File: config.mk
export PLATFORM = ihp-sg13g2
export DESIGN_NAME = barrel_shifter_pipe_flat
export DESIGN_NICKNAME = d
export VERILOG_FILES = /design/src/rtl/barrel_shifter_pipe_if.sv /design/src/rtl/barrel_shifter_pipe.sv /design/src/flat_wrapper.sv
export SDC_FILE = /design/constraint.sdc
export NUM_CORES = 1
export LEC_CHECK = 0
export ABC_AREA = 1
export ABC_CLOCK_PERIOD_IN_PS = 1100
export BUFFER_PORTS_ARGS = -buffer_cell sg13g2_buf_2
export CELL_PAD_IN_SITES_DETAIL_PLACEMENT = 0
export CELL_PAD_IN_SITES_GLOBAL_PLACEMENT = 1
export CORE_MARGIN = 24
export CORE_UTILIZATION = 40
export CTS_CLUSTER_SIZE = 5
export DETAILED_ROUTE_END_ITERATION = 16
export GPL_TIMING_DRIVEN = 0
export PLACE_DENSITY_LB_ADDON = 0.12
export SLEW_MARGIN = 20
export SYNTH_ARGS = -nofsm -noshare
export SYNTH_HDL_FRONTEND = slang
export SYNTH_SLANG_ARGS = --single-unit
File: constraint.sdc
create_clock -name clk -period 1.1 [get_ports clk]
set_input_delay 0.055 -clock clk [delete_from_list [all_inputs] [get_ports clk]]
set_output_delay 0.055 -clock clk [all_outputs]
set_load 0.03 [all_outputs]
File: src/rtl/barrel_shifter_pipe_if.sv
// Stream interface for barrel_shifter_pipe: operand side (in_*) and
// result side (out_*) handshakes bundled together. The slave modport is
// the shifter's view; the master modport is the source/consumer view.
interface barrel_shifter_pipe_if #(
    parameter int WIDTH = 8
);
    localparam int SHW = $clog2(WIDTH);

    logic             in_valid;
    logic             in_ready;
    logic [WIDTH-1:0] in_data;
    logic [SHW-1:0]   in_amt;
    logic [1:0]       in_mode;
    logic             out_valid;
    logic             out_ready;
    logic [WIDTH-1:0] out_data;

    modport master (
        output in_valid, in_data, in_amt, in_mode, out_ready,
        input  in_ready, out_valid, out_data
    );

    modport slave (
        input  in_valid, in_data, in_amt, in_mode, out_ready,
        output in_ready, out_valid, out_data
    );
endinterface

File: src/rtl/barrel_shifter_pipe.sv
// Pipelined barrel shifter: stage k conditionally shifts by 2^k in one of
// four modes (LSL, LSR, ASR, ROR) and registers the result. log2(WIDTH)
// stages, one operation per cycle, valid/ready flow control with bubble
// collapsing so an empty stage always pulls from the stage behind it.
module barrel_shifter_pipe #(
    parameter int WIDTH = 8
) (
    input  logic                  clk,
    input  logic                  rst_n,
    barrel_shifter_pipe_if.slave  bus
);
    localparam int SHW = $clog2(WIDTH);

    localparam logic [1:0] MODE_LSL = 2'b00;
    localparam logic [1:0] MODE_LSR = 2'b01;
    localparam logic [1:0] MODE_ASR = 2'b10;
    localparam logic [1:0] MODE_ROR = 2'b11;

    // Single shift by a fixed distance; sh is a per-stage constant so each
    // stage collapses to one mux level plus the mode select.
    function automatic logic [WIDTH-1:0] f_shift(
        input logic [WIDTH-1:0] d,
        input logic [1:0]       mode,
        input int               sh
    );
        logic signed [WIDTH-1:0] v_sd;
        v_sd = d;
        case (mode)
            MODE_LSL: f_shift = d << sh;
            MODE_LSR: f_shift = d >> sh;
            MODE_ASR: f_shift = v_sd >>> sh;
            default:  f_shift = (d >> sh) | (d << (WIDTH - sh));
        endcase
    endfunction

    // Stage registers: valid, data, shift amount and mode travel together.
    logic [SHW-1:0]   r_vld;
    logic [WIDTH-1:0] r_data [SHW];
    logic [SHW-1:0]   r_amt  [SHW];
    logic [1:0]       r_mode [SHW];

    // Per-stage inputs (from the port for stage 0, else the previous stage).
    logic [SHW-1:0]   w_src_vld;
    logic [WIDTH-1:0] w_src_data [SHW];
    logic [SHW-1:0]   w_src_amt  [SHW];
    logic [1:0]       w_src_mode [SHW];
    logic [WIDTH-1:0] w_nxt_data [SHW];
    logic [SHW-1:0]   w_adv;

    // Route each stage's source: the operand port feeds stage 0.
    always_comb begin
        w_src_vld[0]  = bus.in_valid;
        w_src_data[0] = bus.in_data;
        w_src_amt[0]  = bus.in_amt;
        w_src_mode[0] = bus.in_mode;
        for (int k = 1; k < SHW; k++) begin
            w_src_vld[k]  = r_vld[k-1];
            w_src_data[k] = r_data[k-1];
            w_src_amt[k]  = r_amt[k-1];
            w_src_mode[k] = r_mode[k-1];
        end
    end

    // Stage k applies a 2^k shift only when bit k of the amount is set.
    always_comb begin
        for (int k = 0; k < SHW; k++) begin
            w_nxt_data[k] = w_src_amt[k][k]
                          ? f_shift(w_src_data[k], w_src_mode[k], 1 << k)
                          : w_src_data[k];
        end
    end

    // Advance chain from the output backwards: a stage moves when it is
    // empty (bubble collapse) or when the stage ahead of it moves.
    always_comb begin
        logic v_adv;
        v_adv = !r_vld[SHW-1] || bus.out_ready;
        for (int k = SHW - 1; k >= 0; k--) begin
            if (k < SHW - 1) begin
                v_adv = !r_vld[k] || v_adv;
            end
            w_adv[k] = v_adv;
        end
    end

    assign bus.in_ready  = w_adv[0];
    assign bus.out_valid = r_vld[SHW-1];
    assign bus.out_data  = r_data[SHW-1];

    // Pipeline registers; payload only loads when a valid operand moves in,
    // so a stalled last stage holds out_data stable.
    always_ff @(posedge clk or negedge rst_n) begin
        if (!rst_n) begin
            r_vld <= '0;
            for (int k = 0; k < SHW; k++) begin
                r_data[k] <= '0;
                r_amt[k]  <= '0;
                r_mode[k] <= '0;
            end
        end else begin
            for (int k = 0; k < SHW; k++) begin
                if (w_adv[k]) begin
                    r_vld[k] <= w_src_vld[k];
                    if (w_src_vld[k]) begin
                        r_data[k] <= w_nxt_data[k];
                        r_amt[k]  <= w_src_amt[k];
                        r_mode[k] <= w_src_mode[k];
                    end
                end
            end
        end
    end
endmodule
File: src/flat_wrapper.sv
// flat-port wrapper written by rule: the top's interface ports become plain ports
module barrel_shifter_pipe_flat 
#(
    parameter int WIDTH = 8
)
  (clk, rst_n, bus_in_valid, bus_in_data, bus_in_amt, bus_in_mode, bus_out_ready, bus_in_ready, bus_out_valid, bus_out_data);
  barrel_shifter_pipe_if #(.WIDTH(WIDTH)) bus_i ();
  input  logic clk;
  input  logic rst_n;
  input wire logic [$bits(bus_i.in_valid)-1:0] bus_in_valid;
  input wire logic [$bits(bus_i.in_data)-1:0] bus_in_data;
  input wire logic [$bits(bus_i.in_amt)-1:0] bus_in_amt;
  input wire logic [$bits(bus_i.in_mode)-1:0] bus_in_mode;
  input wire logic [$bits(bus_i.out_ready)-1:0] bus_out_ready;
  output wire logic [$bits(bus_i.in_ready)-1:0] bus_in_ready;
  output wire logic [$bits(bus_i.out_valid)-1:0] bus_out_valid;
  output wire logic [$bits(bus_i.out_data)-1:0] bus_out_data;
  assign bus_i.in_valid = bus_in_valid;
  assign bus_i.in_data = bus_in_data;
  assign bus_i.in_amt = bus_in_amt;
  assign bus_i.in_mode = bus_in_mode;
  assign bus_i.out_ready = bus_out_ready;
  assign bus_in_ready = bus_i.in_ready;
  assign bus_out_valid = bus_i.out_valid;
  assign bus_out_data = bus_i.out_data;
  barrel_shifter_pipe #(.WIDTH(WIDTH)) u_core (.clk(clk), .rst_n(rst_n), .bus(bus_i));
endmodule
File: ihp-sg13g2_excerpts/config.mk
# From ihp-sg13g2/config.mk (excerpt)
# A value set with ?= is a default, which the design's own settings replace.
export DONT_USE_CELLS += \
sg13g2_lgcp_1 \
sg13g2_sighold \
sg13g2_slgcp_1 \
sg13g2_dfrbp_2
export MIN_ROUTING_LAYER    ?= Metal2
export MAX_ROUTING_LAYER    ?= Metal5
File: ihp-sg13g2_excerpts/tech.lef
# From ihp-sg13g2/lef/sg13g2_tech.lef (excerpt)
LAYER Metal2
  TYPE ROUTING ;
  DIRECTION VERTICAL ;
  PITCH 0.48 ;
  WIDTH 0.20 ;
END Metal2
LAYER Metal3
  TYPE ROUTING ;
  DIRECTION HORIZONTAL ;
  PITCH 0.42 ;
  WIDTH 0.20 ;
END Metal3
LAYER Metal4
  TYPE ROUTING ;
  DIRECTION VERTICAL ;
  PITCH 0.48 ;
  WIDTH 0.20 ;
END Metal4
LAYER Metal5
  TYPE ROUTING ;
  DIRECTION HORIZONTAL ;
  PITCH 0.42 ;
  WIDTH 0.20 ;
END Metal5
# From ihp-sg13g2/lef/sg13g2_stdcell.lef (excerpt)
SITE CoreSite
  CLASS CORE ;
  SIZE 0.48 BY 3.78 ;
END CoreSite
File: ihp-sg13g2_excerpts/setRC.tcl
# From ihp-sg13g2/setRC.tcl (excerpt)
# kohm/um and pF/um, for estimates until the routed wires are extracted.
set_layer_rc -layer Metal2 -resistance 2.53519E-03 -capacitance 1.69121E-04
set_layer_rc -layer Metal3 -resistance 1.54329E-03 -capacitance 1.82832E-04
set_layer_rc -layer Metal4 -resistance 6.31424E-04 -capacitance 1.66454E-04
set_layer_rc -layer Metal5 -resistance 6.84051E-04 -capacitance 8.57431E-05
set_wire_rc -signal -resistance 2.07259E-03 -capacitance 1.73072E-04
set_wire_rc -clock -resistance 2.48603E-03 -capacitance 1.44812E-04
File: ihp-sg13g2_excerpts/cells.lib
/* Parts of the Liberty data used for synthesis and timing (excerpt, values as in the source). It
   holds, for a selection of cell families, the type with the most total area after synthesis of the
   first run. It also covers part of the worst setup path after synthesis of the first run. Some of
   that path's arcs have their delay table, with only the index points near the path's slews and
   loads. Where several tables fit an arc's edges, the slowest sets its delay; tables that set no
   delay on this path are left out. The other tables are samples, cut to their first index points.
   Other cells, attributes and tables are omitted. */
/* ihp-sg13g2/lib/sg13g2_stdcell_typ_1p20V_25C.lib */
library (sg13g2_stdcell_typ_1p20V_25C) {
  delay_model : table_lookup;
  capacitive_load_unit (1,pf);
  leakage_power_unit : "1pW";
  time_unit : "1ns";
  voltage_unit : "1V";
  nom_temperature : 25;
  nom_voltage : 1.2;
  operating_conditions (sg13g2_stdcell_typ_1p20V_25C) {
    process : 1;
    temperature : 25;
    voltage : 1.2;
  }
  power_lut_template (POWER_7x7ds1) {
    variable_1 : input_transition_time;
    variable_2 : total_output_net_capacitance;
  }
  lu_table_template (TIMING_DELAY_7x7ds1) {
    variable_1 : input_net_transition;
    variable_2 : total_output_net_capacitance;
  }
  power_lut_template (passive_POWER_7x1ds1) {
    variable_1 : input_transition_time;
  }
  cell (sg13g2_a21oi_1) {
    area : 9.072;
    cell_leakage_power : 114.477;
    pin (Y) {
      direction : "output";
      function : "!((A1*A2)+B1)";
    }
    pin (A1) {
      direction : "input";
      capacitance : 0.00301392;
    }
    pin (A2) {
      direction : "input";
      capacitance : 0.00304949;
    }
    pin (B1) {
      direction : "input";
      capacitance : 0.00287829;
    }
  }
  cell (sg13g2_buf_4) {
    area : 14.5152;
    pin (X) {
      direction : "output";
      function : "A";
      timing () {
        related_pin : "A";
        timing_sense : positive_unate;
        timing_type : combinational;
        cell_fall (TIMING_DELAY_7x7ds1) {
          index_1 ("0.0186, 0.0966");
          index_2 ("0.001, 0.0936");
          values ( \
            "0.0624446, 0.126646", \
            "0.0998451, 0.165055" \
          );
        }
      }
    }
    pin (A) {
      direction : "input";
      capacitance : 0.00370215;
    }
  }
  cell (sg13g2_dfrbpq_1) {
    area : 48.9888;
    cell_leakage_power : 510.516;
    pin (Q) {
      direction : "output";
      function : "IQ";
      timing () {
        related_pin : "CLK";
        timing_sense : non_unate;
        timing_type : rising_edge;
        cell_rise (TIMING_DELAY_7x7ds1) {
          index_1 ("0.0186, 0.0966, 0.174");
          index_2 ("0.039, 0.0648");
          values ( \
            "0.264872, 0.336742", \
            "0.303134, 0.374646", \
            "0.328671, 0.400172" \
          );
        }
      }
    }
    pin (CLK) {
      direction : "input";
      capacitance : 0.00276968;
      internal_power () {
        rise_power (passive_POWER_7x1ds1) {
          index_1 ("0.0186, 0.0966");
          values ( \
            "0.0110468, 0.0106605" \
          );
        }
      }
    }
    pin (D) {
      direction : "input";
      capacitance : 0.00141962;
    }
    pin (RESET_B) {
      direction : "input";
      capacitance : 0.00508666;
    }
    ff (IQ,IQN) {
      clear : "RESET_B'";
      clocked_on : "CLK";
      next_state : "D";
    }
  }
  cell (sg13g2_inv_1) {
    area : 5.4432;
    cell_leakage_power : 63.0032;
    pin (Y) {
      direction : "output";
      function : "!(A)";
    }
    pin (A) {
      direction : "input";
      capacitance : 0.00286745;
    }
  }
  cell (sg13g2_inv_4) {
    area : 10.8864;
    pin (Y) {
      direction : "output";
      function : "!(A)";
      timing () {
        related_pin : "A";
        timing_sense : negative_unate;
        timing_type : combinational;
        cell_fall (TIMING_DELAY_7x7ds1) {
          index_1 ("0.0966, 0.174, 0.3294");
          index_2 ("0.001, 0.0936, 0.156");
          values ( \
            "0.0319803, 0.117677, 0.155566", \
            "0.0399339, 0.151627, 0.196367", \
            "0.0498548, 0.202455, 0.260076" \
          );
        }
      }
    }
    pin (A) {
      direction : "input";
      capacitance : 0.0112211;
    }
  }
  cell (sg13g2_nand2_1) {
    area : 7.2576;
    cell_leakage_power : 81.2456;
    pin (Y) {
      direction : "output";
      function : "!(A*B)";
      internal_power () {
        related_pin : "B";
        rise_power (POWER_7x7ds1) {
          index_1 ("0.0186, 0.0966");
          index_2 ("0.001, 0.0234");
          values ( \
            "0.00191815, 0.00206323", \
            "0.00176814, 0.00192937" \
          );
        }
      }
    }
    pin (A) {
      direction : "input";
      capacitance : 0.00288593;
    }
    pin (B) {
      direction : "input";
      capacitance : 0.00297812;
    }
  }
  cell (sg13g2_nand2_2) {
    area : 10.8864;
    pin (Y) {
      direction : "output";
      function : "!(A*B)";
      timing () {
        related_pin : "A";
        timing_sense : negative_unate;
        timing_type : combinational;
        cell_rise (TIMING_DELAY_7x7ds1) {
          index_1 ("0.0186, 0.0966");
          index_2 ("0.001, 0.0468");
          values ( \
            "0.0204448, 0.0866931", \
            "0.0389719, 0.129352" \
          );
        }
      }
    }
    pin (A) {
      direction : "input";
      capacitance : 0.00559162;
    }
    pin (B) {
      direction : "input";
      capacitance : 0.00571313;
    }
  }
  cell (sg13g2_nor2_2) {
    area : 10.8864;
    pin (Y) {
      direction : "output";
      function : "!(A+B)";
      timing () {
        related_pin : "B";
        timing_sense : negative_unate;
        timing_type : combinational;
        cell_rise (TIMING_DELAY_7x7ds1) {
          index_1 ("0.0186, 0.0966, 0.174");
          index_2 ("0.001, 0.0234, 0.039");
          values ( \
            "0.0310609, 0.0993172, 0.144975", \
            "0.0515849, 0.133242, 0.179925", \
            "0.062146, 0.161613, 0.212425" \
          );
        }
      }
    }
    pin (A) {
      direction : "input";
      capacitance : 0.00580332;
    }
    pin (B) {
      direction : "input";
      capacitance : 0.00560432;
    }
  }
  cell (sg13g2_o21ai_1) {
    area : 9.072;
    pin (Y) {
      direction : "output";
      function : "!((A1+A2)*B1)";
      timing () {
        related_pin : "B1";
        timing_sense : negative_unate;
        timing_type : combinational;
        when : "(!A1 * A2)";
        cell_rise (TIMING_DELAY_7x7ds1) {
          index_1 ("0.0186, 0.0966, 0.174");
          index_2 ("0.001, 0.0234");
          values ( \
            "0.0262113, 0.103863", \
            "0.049992, 0.147256", \
            "0.0625123, 0.18345" \
          );
        }
      }
    }
    pin (A1) {
      direction : "input";
      capacitance : 0.00337155;
    }
    pin (A2) {
      direction : "input";
      capacitance : 0.0033406;
    }
    pin (B1) {
      direction : "input";
      capacitance : 0.00320963;
    }
  }
}
Word level (Yosys, flattened, before mapping)

Index checks and enable logic that the tools add are counted.

Flip-flop bits (word level): 37
Input port bits: 17
Output and inout port bits: 10
Word-level logic and storage cells: 37

Eq/ne operators: 6
Multiplexer cells: 6
Bitwise gates (word level): 3
Reduce and logical (&&, ||, !) cells: 12

Operators with widths:

| cell                                                 | count |
|---|---|
| one-hot mux 8 bit (3 select lines)                   | 3 |
| 2-to-1 mux 8 bit                                     | 3 |
| OR 4 x 8 -> 8 bit                                    | 1 |
| OR 6 x 8 -> 8 bit                                    | 1 |
| OR 7 x 8 -> 8 bit                                    | 1 |
| equality test 2 x 1 -> 1 bit (second input constant) | 3 |
| equality test 2 bit (second input constant)          | 3 |
| logical NOT 2 bit                                    | 3 |
| AND reduction 2 bit                                  | 3 |
| logical NOT 1 bit                                    | 3 |
| logical OR 1 bit                                     | 3 |

Logic depth before layout (Yosys ltp)

Gate-level depths: netlist of the first run.

Word-level depth: 5
Depth in mapped cells: 8
Mapped depth without buffers: 7

Least setup slack after synthesis of the first run

OpenSTA, ideal clock, no wires.

Path kind: flip-flop to flip-flop
From: reg u_core.r_vld[2]
To: reg u_core.r_data[16] in the netlist's numbering
Library setup time: 128 ps
Arrival: 816 ps
Slack: 156 ps
Stages on the path, launching flop included: 9
Period minus slack after synthesis: 944 ps
Cells stage by stage: dfrbpq_1 > inv_4 > nor2_2 > nand3_1 > buf_4 > nand2_2 > buf_8 > nand2_1 > o21ai_1

Cells in the longest elaborated chain, start to end: 5

RTL lines:

| element                              | RTL line                   | RTL |
|---|---|---|
| start: declaration                   | barrel_shifter_pipe.sv:37  | `logic [SHW-1:0] r_vld;` |
| start signal: indexed assignment     | barrel_shifter_pipe.sv:103 | `r_vld[k] <= w_src_vld[k];` |
| logical NOT 1 bit                    | barrel_shifter_pipe.sv:77  | `v_adv = !r_vld[SHW-1] \|\| bus.out_ready;` |
| logical OR 1 bit                     | barrel_shifter_pipe.sv:77  |  |
| logical OR 1 bit (2 in series)       | barrel_shifter_pipe.sv:80  | `v_adv = !r_vld[k] \|\| v_adv;` |
| net bus_in_ready                     | flat_wrapper.sv:15         | `output wire logic [$bits(bus_i.in_ready)-1:0] bus_in_ready;` |
| AND reduction 2 bit (no source line) | n/a                        |  |
| end signal: indexed assignment       | barrel_shifter_pipe.sv:105 | `r_data[k] <= w_nxt_data[k];` |
| end: declaration                     | barrel_shifter_pipe.sv:38  | `logic [WIDTH-1:0] r_data [SHW];` |

The timed path passes the listed nets, and every way through them passes these cells.
A chain may end at the register's enable or synchronous reset.

Worst setup path after layout of the first run

From: reg u_core.r_vld[2]
To: reg u_core.r_data[13] in the netlist's numbering

Cells in the longest elaborated chain, start to end: 4

RTL lines:

| element                              | RTL line |
|---|---|
| logical NOT 1 bit                    | barrel_shifter_pipe.sv:77 |
| logical OR 1 bit                     | barrel_shifter_pipe.sv:77 |
| logical OR 1 bit                     | barrel_shifter_pipe.sv:80 |
| AND reduction 2 bit (no source line) | n/a |

No other way between the ends.

The excerpt's cells in the synthesized netlist of the first run

Cells by type:

| cell type        | count | area of all instances (µm²) |
|---|---|---|
| dfrbpq_1         | 34    | 1665.6 |
| nand2_1          | 60    | 435.5 |
| a21oi_1          | 35    | 317.5 |
| inv_1            | 34    | 185.1 |
| o21ai_1          | 15    | 136.1 |
| buf_4            | 2     | 29.0 |
| nand2_2          | 2     | 21.8 |
| nor2_2           | 2     | 21.8 |
| inv_4            | 1     | 10.9 |
| other types (11) | 72    | 620.3 |
| total            | 257   | 3443.5 |

Worst setup path after synthesis of the first run, arc by arc

OpenSTA, ideal clock, no wires.

Path kind: flip-flop to flip-flop
Launch clock arrival: 0.0000 ns

Arcs:

| cell type | arc      | transitions  | input slew (ns) | fanout | load capacitance (pF) | cell delay (ns) | output arrival (ns) |
|---|---|---|---|---|---|---|---|
| dfrbpq_1  | CLK -> Q | rise -> rise | 0.0000          | 4      | 0.0476                | 0.2798          | 0.2798 |
| inv_4     | A -> Y   | rise -> fall | 0.2002          | 1      | 0.0055                | 0.0473          | 0.3271 |
| nor2_2    | B -> Y   | fall -> rise | 0.0359          | 1      | 0.0029                | 0.0417          | 0.3688 |
| nand3_1   | A -> Y   | rise -> fall | 0.0336          | 1      | 0.0036                | 0.0646          | 0.4334 |
| buf_4     | A -> X   | fall -> fall | 0.0571          | 9      | 0.0554                | 0.1189          | 0.5524 |
| nand2_2   | A -> Y   | fall -> rise | 0.0567          | 10     | 0.0352                | 0.0877          | 0.6401 |
| buf_8     | A -> X   | rise -> rise | 0.0852          | 10     | 0.0314                | 0.1002          | 0.7403 |
| nand2_1   | A -> Y   | rise -> fall | 0.0319          | 1      | 0.0031                | 0.0432          | 0.7835 |
| o21ai_1   | B1 -> Y  | fall -> rise | 0.0333          | 1      | 0.0014                | 0.0322          | 0.8157 |

Arrival: 0.8157 ns
Data required time: 0.9719 ns
Slack: 0.1562 ns

==> flow_summary.json, run 1 <==
{
  "status": "finished clean",
  "cts_buffer_depth": 2,
  "fmax_mhz": 944.9,
  "rows": 23,
  "worst_hold_slack_ps": 13.42,
  "grt_pass1_wl_um": 10430,
  "critical_path.top_delay_family": "buffers and inverters",
  "hold_path.class": "input port to register",
  "synth_area_leaders": "dfrbpq_1, nand2_1, a21oi_1",
  "p_comb_frac": 0.285,
  "globalplace.congestion": 0.4766,
  "antenna_found_initial": 0,
  "nets": 332,
  "crit_buf_inv": 3,
  "crit_type": "register to register",
  "chipHeight_um": 140.8,
  "worst_pin_slew_ps": 236.2,
  "fin_cells": 319,
  "dr_total_vias": 1684,
  "critical_path.cell_chain": "buf_1 > nand3_1 > nand2_2 > buf_2 > buf_2 > a21oi_1 > a21oi_1",
  "synth_seq_cells": 34,
  "clock_sinks": 34,
  "hold_violations": 0,
  "cellLeakagePower_nw": 262.9,
  "cts_max_level": 3,
  "synth_top_area_cell": "dfrbpq_1",
  "max_stage_delay_ps": 210,
  "switching_share": 0.2810,
  "core_area_um2": 8054,
  "root_buffer": "buf_4",
  "powerDensity_nw_per_um2": 1030,
  "clock_skew_ps": 4.769,
  "drive_gt1_frac": 0.1630,
  "worstSetupStartpointType": "register",
  "portBuffers": 26,
  "hpwl_um": 4984,
  "first_global_vias": 1758,
  "final.period_utilization": 0.9621,
  "cts_tree": "built",
  "slew_viol_final": 0,
  "avgRoutedWirePerCell_um": 19.80,
  "relSlewSlack": 0.9058,
  "layout_common_cells": "nand2_1, inv_1, a21oi_1",
  "start_util": 0.4276,
  "grt_overflow": 0,
  "taps": 0,
  "clk_pin_slew_worst_paths_ps": 40,
  "pwr-share-seq": 0.568,
  "cap_violations": 0,
  "critical-path-slowest-cell": "dfrbpq_2",
  "viasPerCell": 5.279,
  "fanout_violations": 0,
  "diodes": 0,
  "netlist_area_um2": 3444,
  "peakVddDrop_mv": 6.905,
  "fill_cells": 511,
  "wl_um": 6315,
  "power.switching_mw": 1.173,
  "period_minus_slack_ps": 1058,
  "end_kind": "register",
  "die_w_um": 140.8,
  "cts_buffers": 9,
  "fin_util": 0.5035,
  "io_pins": 27,
  "drc_errors": 0,
  "final_common_cell": "nand2_1",
  "synth_seq_area_share": 0.4837,
  "p_int_mw": 3.002,
  "dr.pass1.iters": 4,
  "die_area_um2": 19820,
  "area_delta_synth_final_pct": 17.76,
  "ys_types": 20,
  "yosys_warnings": 1,
  "grt_max_degree": 9,
  "rsz0062_at_grt": "true",
  "critical_path_required_ps": 1200,
  "cp_data_arrival_time_ps": 1160,
  "setup_viol": 0,
  "synth_nets": 274,
  "synth_top_area_frac": 0.4837,
  "post_synth_inst_count": 257,
  "syn_avg_cell_area_um2": 13.40,
  "grt_usage": 0.04749,
  "drt_iter0_markers": 82,
  "dpl.cell_count": 297,
  "path_max_fanout": 8,
  "ant_nets": 0,
  "clk_latency_ps": 220,
  "p_clk_frac": 0.146
}
cells in the mapped netlist:
master    instances
nand2b_1          4
a22oi_1           5
nor2b_1          12
o21ai_1          15
nand2_1          60
inv_4             1
nor2_2            2
inv_2             1
nand3_1          10
buf_8             1
dfrbpq_1         34
nand2_2           2
nor3_1            4
xnor2_1           1
buf_4             2
buf_2             1
a21oi_1          35
nor2_1           22
buf_1            11
inv_1            34
worst reg2reg max path: stages (launching register included):
cell and delay, ps:
dfrbpq_2 210, buf_1 90, nand3_1 140, nand2_2 110, buf_2 130, buf_2 130, a21oi_1 50, a21oi_1 80
worst paths after layout:
kind	from	slack, ps	to	cells past startpoint
min reg2reg	u_core.r_amt[8]$_DFFE_PN0P_	290	u_core.r_amt[8]$_DFFE_PN0P_	2
max reg2reg	u_core.r_vld[2]$_DFFE_PN0P_	40	u_core.r_data[13]$_DFFE_PN0P_	7
max	u_core.r_vld[2]$_DFFE_PN0P_	40	u_core.r_data[13]$_DFFE_PN0P_	7
min in group asynchronous	rst_n	200	u_core.r_data[13]$_DFFE_PN0P_	2
min	bus_in_amt[2]	10	u_core.r_amt[8]$_DFFE_PN0P_	3
max in group asynchronous	rst_n	340	u_core.r_amt[5]$_DFFE_PN0P_	4
power groups by stage:
stage	clock (mW)	combinational [mW]	sequential, mW
final	0.611	1.19	2.37
after global placement	0	1.12	2.39
after floorplan	0	0.810	2.36
after global routing	0.691	1.36	2.42
after detailed placement	0	1.16	2.40
after CTS	0.637	1.19	2.38
timing repair:
item | 4_1_cts | 5_1_grt
setup endpoints to repair | 12 | 9
hold endpoints to repair | 1 | 0
hold buffers | 1 | 0
setup buffers | 2 | 4
resized for setup | 8 | 4
flip-flops by register name, indices dropped and copies added, names as in the netlist:
| signal | flops |
|---|---|
| u_core.r_data | 16 |
| u_core.bus.out_data | 8 |
| u_core.r_mode | 4 |
| u_core.r_amt | 3 |
| u_core.r_vld | 3 |
routing by layer:
metal / track usage / wire (um)
Metal2: 0.1255 / 3643
Metal3: 0.07076 / 2606
Metal4: 0 / 36
Metal5: 0 / 28
through the flow:
step | setup TNS, ps | setup WS, ps | total power, mW | instance area (um^2)
after floorplan | 0 | 156.3 | 3.166 | 3444
after global placement | 0 | 167.0 | 3.504 | 3680
after detailed placement | -2313 | -353.4 | 3.554 | 3781
after CTS | 0 | 8.540 | 4.209 | 4008
after global routing | -14.44 | -14.44 | 4.465 | 4055
final | 0 | 41.73 | 4.176 | 4055
area by class of cell:
type | instances | area [um^2] | area share
inverter | 36 | 203.2 | 0.05011
clock inverter | 6 | 32.66 | 0.008054
timing repair buffer | 47 | 439.1 | 0.1083
clock buffer | 9 | 130.6 | 0.03221
sequential | 34 | 1667 | 0.4112
multi-input combinational | 172 | 1441 | 0.3553
buffer | 15 | 141.5 | 0.03490
cell families after synthesis:
family / Yosys count / share of synthesized area
XOR/XNOR: 1 / 0.004215
flip-flops: 34 / 0.4837
AND/OR/NAND/NOR: 116 / 0.2645
buffers and inverters: 51 / 0.1001
AO/OA/AOI/OAI: 55 / 0.1475
Power figures use the tool's default switching activity.
==> inputs of run 2 (changes only) <==
--- a/config.mk
+++ b/config.mk
@@ -8,10 +8,10 @@
 export ABC_AREA = 1
 export ABC_CLOCK_PERIOD_IN_PS = 1100
 export BUFFER_PORTS_ARGS = -buffer_cell sg13g2_buf_2
-export CELL_PAD_IN_SITES_DETAIL_PLACEMENT = 0
-export CELL_PAD_IN_SITES_GLOBAL_PLACEMENT = 1
+export CELL_PAD_IN_SITES_DETAIL_PLACEMENT = 1
+export CELL_PAD_IN_SITES_GLOBAL_PLACEMENT = 2
 export CORE_MARGIN = 24
-export CORE_UTILIZATION = 40
+export CORE_UTILIZATION = 36
 export CTS_CLUSTER_SIZE = 5
 export DETAILED_ROUTE_END_ITERATION = 16
 export GPL_TIMING_DRIVEN = 0
==> flow_summary.json, run 2 (same netlist as run 1, synthesis figures left out) <==
{
  "end_kind": "primary output",
  "cap_violations": 0,
  "metal4_usage": 0,
  "min_from": "bus_in_amt[1]",
  "drt_iter0_markers": 100,
  "hold_path.class": "input port to register",
  "taps": 0,
  "final_common_cell": "nand2_1",
  "crit_type": "register to primary output",
  "root_buffer": "buf_4",
  "dr_total_vias": 1774,
  "diodes": 0,
  "path_max_fanout": 4,
  "rows": 25,
  "use_metal2": 0.1343,
  "r2r-end": "u_core.r_mode[4]$_DFFE_PN0P_",
  "grt_usage": 0.04850,
  "ant_nets": 0,
  "setup_viol": 0,
  "nets": 344,
  "clock_sinks": 34,
  "grt_pass1_wl_um": 11490,
  "die_w_um": 145.8,
  "area_delta_synth_final_pct": 20.71,
  "chipHeight_um": 145.8,
  "viasPerCell": 5.360,
  "period_minus_slack_ps": 1022,
  "clock_skew_ps": 3.787,
  "core_area_um2": 9208,
  "rsz0062_at_grt": "true",
  "placed_area_um2": 3781,
  "hpwl_um": 5657,
  "route.metal4.wl_um": 26,
  "globalplace.congestion": 0.4811,
  "dpl_worst_slack_ps": -356.4,
  "fanout_violations": 0,
  "cp_common_cell": "buf_1",
  "r2r_setup_slack_ps": 80,
  "fmax_mhz": 978.3,
  "min_to": "u_core.r_amt[7]$_DFFE_PN0P_",
  "fill_cells": 703,
  "worstSetupStartpointType": "register",
  "critical-path-slowest-cell": "dfrbpq_2",
  "largest_register_ffs": 16,
  "metal3_length_um": 2925,
  "reg2reg_depth": 11,
  "cts_max_level": 3,
  "clk_pin_slew_worst_paths_ps": 40,
  "critical_path.cell_chain": "buf_1 > buf_1 > buf_1 > buf_1 > buf_1 > buf_1 > buf_1 > buf_4",
  "hold_violations": 0,
  "cts_buffer_depth": 2,
  "grt_max_degree": 9,
  "cellLeakagePower_nw": 299.0,
  "die_area_um2": 21260,
  "status": "finished clean",
  "portBuffers": 26,
  "rr_startpoint": "u_core.r_vld[2]$_DFFE_PN0P_",
  "drc_errors": 0,
  "max_stage_delay_ps": 210,
  "start_util": 0.3740,
  "setup_ws_ps": 77.79,
  "gr-usage-metal3": 0.06755,
  "drt-metal2-wl_um": 4252,
  "drive_gt1_frac": 0.1571,
  "dr.pass1.iters": 4,
  "clk_latency_ps": 220,
  "top_usage_layer": "Metal2",
  "critical_path_required_ps": 1040,
  "worst_pin_slew_ps": 271.6,
  "critPathLaunch": "u_core.r_vld[2]$_DFFE_PN0P_",
  "layout_common_cells": "nand2_1, inv_1, buf_1",
  "grt_overflow": 0,
  "io_pins": 27,
  "relSlewSlack": 0.8917,
  "cts_buffers": 9,
  "cts_tree": "built",
  "final_area_um2": 4157,
  "avgRoutedWirePerCell_um": 21.77,
  "final.period_utilization": 0.9293,
  "slew_viol_final": 0,
  "regMostFlops": "u_core.r_data",
  "whs_path_depth": 3,
  "antenna_found_initial": 0,
  "cp_data_arrival_time_ps": 970,
  "powerDensity_nw_per_um2": 1026,
  "wl_um": 7205,
  "first_global_vias": 1884,
  "peakVddDrop_mv": 17.58
}
==> run 2: what timing repair did <==
item                                    4_1_cts  5_1_grt
hold buffers                                  0        1
setup buffers                                 2       16
hold endpoints to repair                      0        1
resized for setup                             8        6
endpoints found under the setup margin       11       15
pin swaps                                     0        0
==> run 2: worst max-delay path: cells and delay by family, from the launching register on <==
kind | cells | cell delay [ps]
buffers and inverters | 8 | 540
DFF | 1 | 210
==> run 2: how the worst max path moves through the flow <==
stage                                    end  slack, ps  depth (start not counted)
3_3_place_gp    u_core.r_mode[5]$_DFFE_PN0P_        140                          8
4_1_cts        u_core.r_data[16]$_DFFE_PN0P_          9                         11
3_5_place_dp   u_core.r_data[16]$_DFFE_PN0P_       -360                         11
5_1_grt                        bus_out_valid        -20                          8
6_report                       bus_out_valid         80                          8
2_1_floorplan  u_core.r_data[16]$_DFFE_PN0P_        160                          8
==> run 2: layout make-up <==
cell class	instances	area [um^2]	share of cell area
clock buffer	9	130.6	0.03143
clock inverter	6	32.66	0.007857
multi-input combinational	172	1441	0.3466
inverter	36	203.2	0.04889
sequential	34	1667	0.4011
buffer	15	141.5	0.03405
timing repair buffer	59	540.7	0.1301
==> run 2: report_power, final <==
group,total [mW],switching (mW),internal (mW)
sequential,2.37,0.165,2.21
combinational,1.27,0.750,0.525
clock,0.618,0.302,0.316
==> run 2: per-layer routing <==
layer | share of wire | up-vias
Metal1 | - | 978
Metal2 | 0.59 | 790
Metal3 | 0.41 | 6
Metal4 | 0.0036 | 0
Metal5 | 0 | -
==> run 2: through the flow <==
step           cells  utilization  TNS, ps  hold slack, ps  power (mW)
2_1_floorplan    257            -        0           152.0       3.166
3_3_place_gp     283       0.3996        0           233.3       3.524
6_report         331       0.4514        0           21.34       4.266
4_1_cts          314       0.4335        0           2.972       4.242
5_1_grt          331       0.4514   -31.73           2.728       4.575
3_5_place_dp     297       0.4106    -2489           239.3       3.582
==> inputs of run 3 (changes only) <==
--- a/config.mk
+++ b/config.mk
@@ -8,6 +8,7 @@
 export ABC_AREA = 1
 export ABC_CLOCK_PERIOD_IN_PS = 1100
 export BUFFER_PORTS_ARGS = -buffer_cell sg13g2_buf_2
+export CAP_MARGIN = 20
 export CELL_PAD_IN_SITES_DETAIL_PLACEMENT = 1
 export CELL_PAD_IN_SITES_GLOBAL_PLACEMENT = 2
 export CORE_MARGIN = 24
@@ -20,3 +21,4 @@
 export SYNTH_ARGS = -nofsm -noshare
 export SYNTH_HDL_FRONTEND = slang
 export SYNTH_SLANG_ARGS = --single-unit
+export TNS_END_PERCENT = 50
==> constraint.sdc (replaced) <==
create_clock -name clk -period 1.1 [get_ports clk]
set_input_delay 0.165 -clock clk [delete_from_list [all_inputs] [get_ports clk]]
set_output_delay 0.165 -clock clk [all_outputs]
set_load 0.03 [all_outputs]
==> flow_summary.json, run 3 (same netlist as run 1, synthesis figures left out) <==
{
  "r2r-end": "u_core.r_mode[4]$_DFFE_PN0P_",
  "clk_pin_slew_worst_paths_ps": 40,
  "end_kind": "primary output",
  "antenna_found_initial": 0,
  "cts_buffer_depth": 2,
  "chipHeight_um": 145.8,
  "fanout_violations": 0,
  "cts_buffers": 9,
  "regMostFlops": "u_core.r_data",
  "layout_common_cells": "nand2_1, inv_1, buf_1",
  "fmax_mhz": 958.3,
  "clock_skew_ps": 3.781,
  "worst_pin_slew_ps": 268.9,
  "rows": 25,
  "power.total_mw": 4.255,
  "viasPerCell": 5.387,
  "hpwl_um": 5657,
  "grt_pass1_wl_um": 11490,
  "final_common_cell": "nand2_1",
  "avgRoutedWirePerCell_um": 21.99,
  "drt_iter0_markers": 97,
  "hold_path.class": "input port to register",
  "rr_startpoint": "u_core.r_vld[2]$_DFFE_PN0P_",
  "area_delta_synth_final_pct": 19.86,
  "drc_errors": 0,
  "wl_um": 7214,
  "worstSetupStartpointType": "register",
  "fin_util": 0.4483,
  "grt_usage": 0.04850,
  "cp_data_arrival_time_ps": 880,
  "drive_gt1_frac": 0.1616,
  "io_pins": 27,
  "clk_latency_ps": 220,
  "crit_type": "register to primary output",
  "start_util": 0.3740,
  "path_max_fanout": 4,
  "core_area_um2": 9208,
  "root_buffer": "buf_4",
  "period_minus_slack_ps": 1043,
  "portBuffers": 26,
  "dr_total_vias": 1767,
  "cts_tree": "built",
  "grt_overflow": 0,
  "final.period_utilization": 0.9486,
  "die_area_um2": 21260,
  "critical_path_required_ps": 940,
  "hold_violations": 0,
  "dpl_worst_slack_ps": -356.4,
  "first_global_vias": 1884,
  "largest_register_ffs": 16,
  "status": "finished clean",
  "globalplace.congestion": 0.4811,
  "taps": 0,
  "critPathLaunch": "u_core.r_vld[2]$_DFFE_PN0P_",
  "cap_violations": 0,
  "setup_ws_ps": 56.53,
  "powerDensity_nw_per_um2": 1031,
  "cts_max_level": 3,
  "cp-endpoint": "bus_out_valid",
  "diodes": 0,
  "slew_viol_final": 0,
  "peakVddDrop_mv": 15.35,
  "reg2reg_depth": 11,
  "nets": 341,
  "postCtsHoldBufs": 0,
  "cellLeakagePower_nw": 301.2,
  "die_w_um": 145.8,
  "dr.pass1.iters": 4,
  "grt_max_degree": 9,
  "relSlewSlack": 0.8928,
  "setup_viol": 0,
  "clock_sinks": 34,
  "ant_nets": 0,
  "r2r_setup_slack_ps": 80
}
run 3: cell count changes in the layout (fill, tap and decap cells not counted), sizes merged:
cell,before,now
buf,82,80
dlygate4sd3,1,0
run 3: cell type report:
cell class,instances,area [um^2]
Clock inverter,6,32.66
Multi-Input combinational cell,172,1441
Fill cell,702,5080
Clock buffer,9,130.6
Sequential cell,34,1667
Timing Repair Buffer,56,511.7
Buffer,15,141.5
Inverter,36,203.2
run 3: where the power goes:
group | internal [mW] | total [mW] | switching, mW
registers | 2.21 | 2.37 | 0.164
clock network | 0.316 | 0.622 | 0.306
logic | 0.512 | 1.26 | 0.749
run 3: how the worst min path moves through the flow:
stage | start | endpoint | cells after the start | slack (ps)
CTS | bus_in_amt[2] | u_core.r_amt[8]$_DFFE_PN0P_ | 3 | 110
finish | bus_in_amt[2] | u_core.r_amt[8]$_DFFE_PN0P_ | 3 | 120
floorplan | rst_n | u_core.bus.out_data[0]$_DFFE_PN0P_ | 0 | 260
global placement | u_core.r_amt[5]$_DFFE_PN0P_ | u_core.r_amt[5]$_DFFE_PN0P_ | 2 | 280
global route | bus_in_amt[2] | u_core.r_amt[8]$_DFFE_PN0P_ | 3 | 110
detailed placement | u_core.r_amt[5]$_DFFE_PN0P_ | u_core.r_amt[5]$_DFFE_PN0P_ | 2 | 280
run 3: worst max-delay path, cell delays in order, from the launching register on:
cell      delay (ps)
dfrbpq_2         210
buf_1             70
buf_1             70
buf_1             70
buf_1             60
buf_1             60
buf_2            110
run 3: metal layers:
metal,wire (um),vias to the layer above,global-route usage,share of wire
Metal4,10,0,0,0.0014
Metal1,-,976,-,-
Metal3,2944,4,0.06755,0.41
Metal2,4259,787,0.1343,0.59
Metal5,0,-,0,0
run 3: metrics by stage:
stage / instance area (um^2) / setup TNS [ps] / instances / hold slack (ps)
2_1_floorplan: 3444 / 0 / 257 / 262.0
3_3_place_gp: 3680 / 0 / 283 / 282.2
3_5_place_dp: 3781 / -2730 / 297 / 282.9
4_1_cts: 3992 / 0 / 314 / 113.0
5_1_grt: 4128 / -42.84 / 328 / 109.1
6_report: 4128 / 0 / 328 / 123.9
run 3: repair_timing:
item,in CTS,in global routing
resized for setup,8,7
cloned,0,0
setup buffers,2,14
endpoints found under the setup margin,11,16
pin swaps,0,0
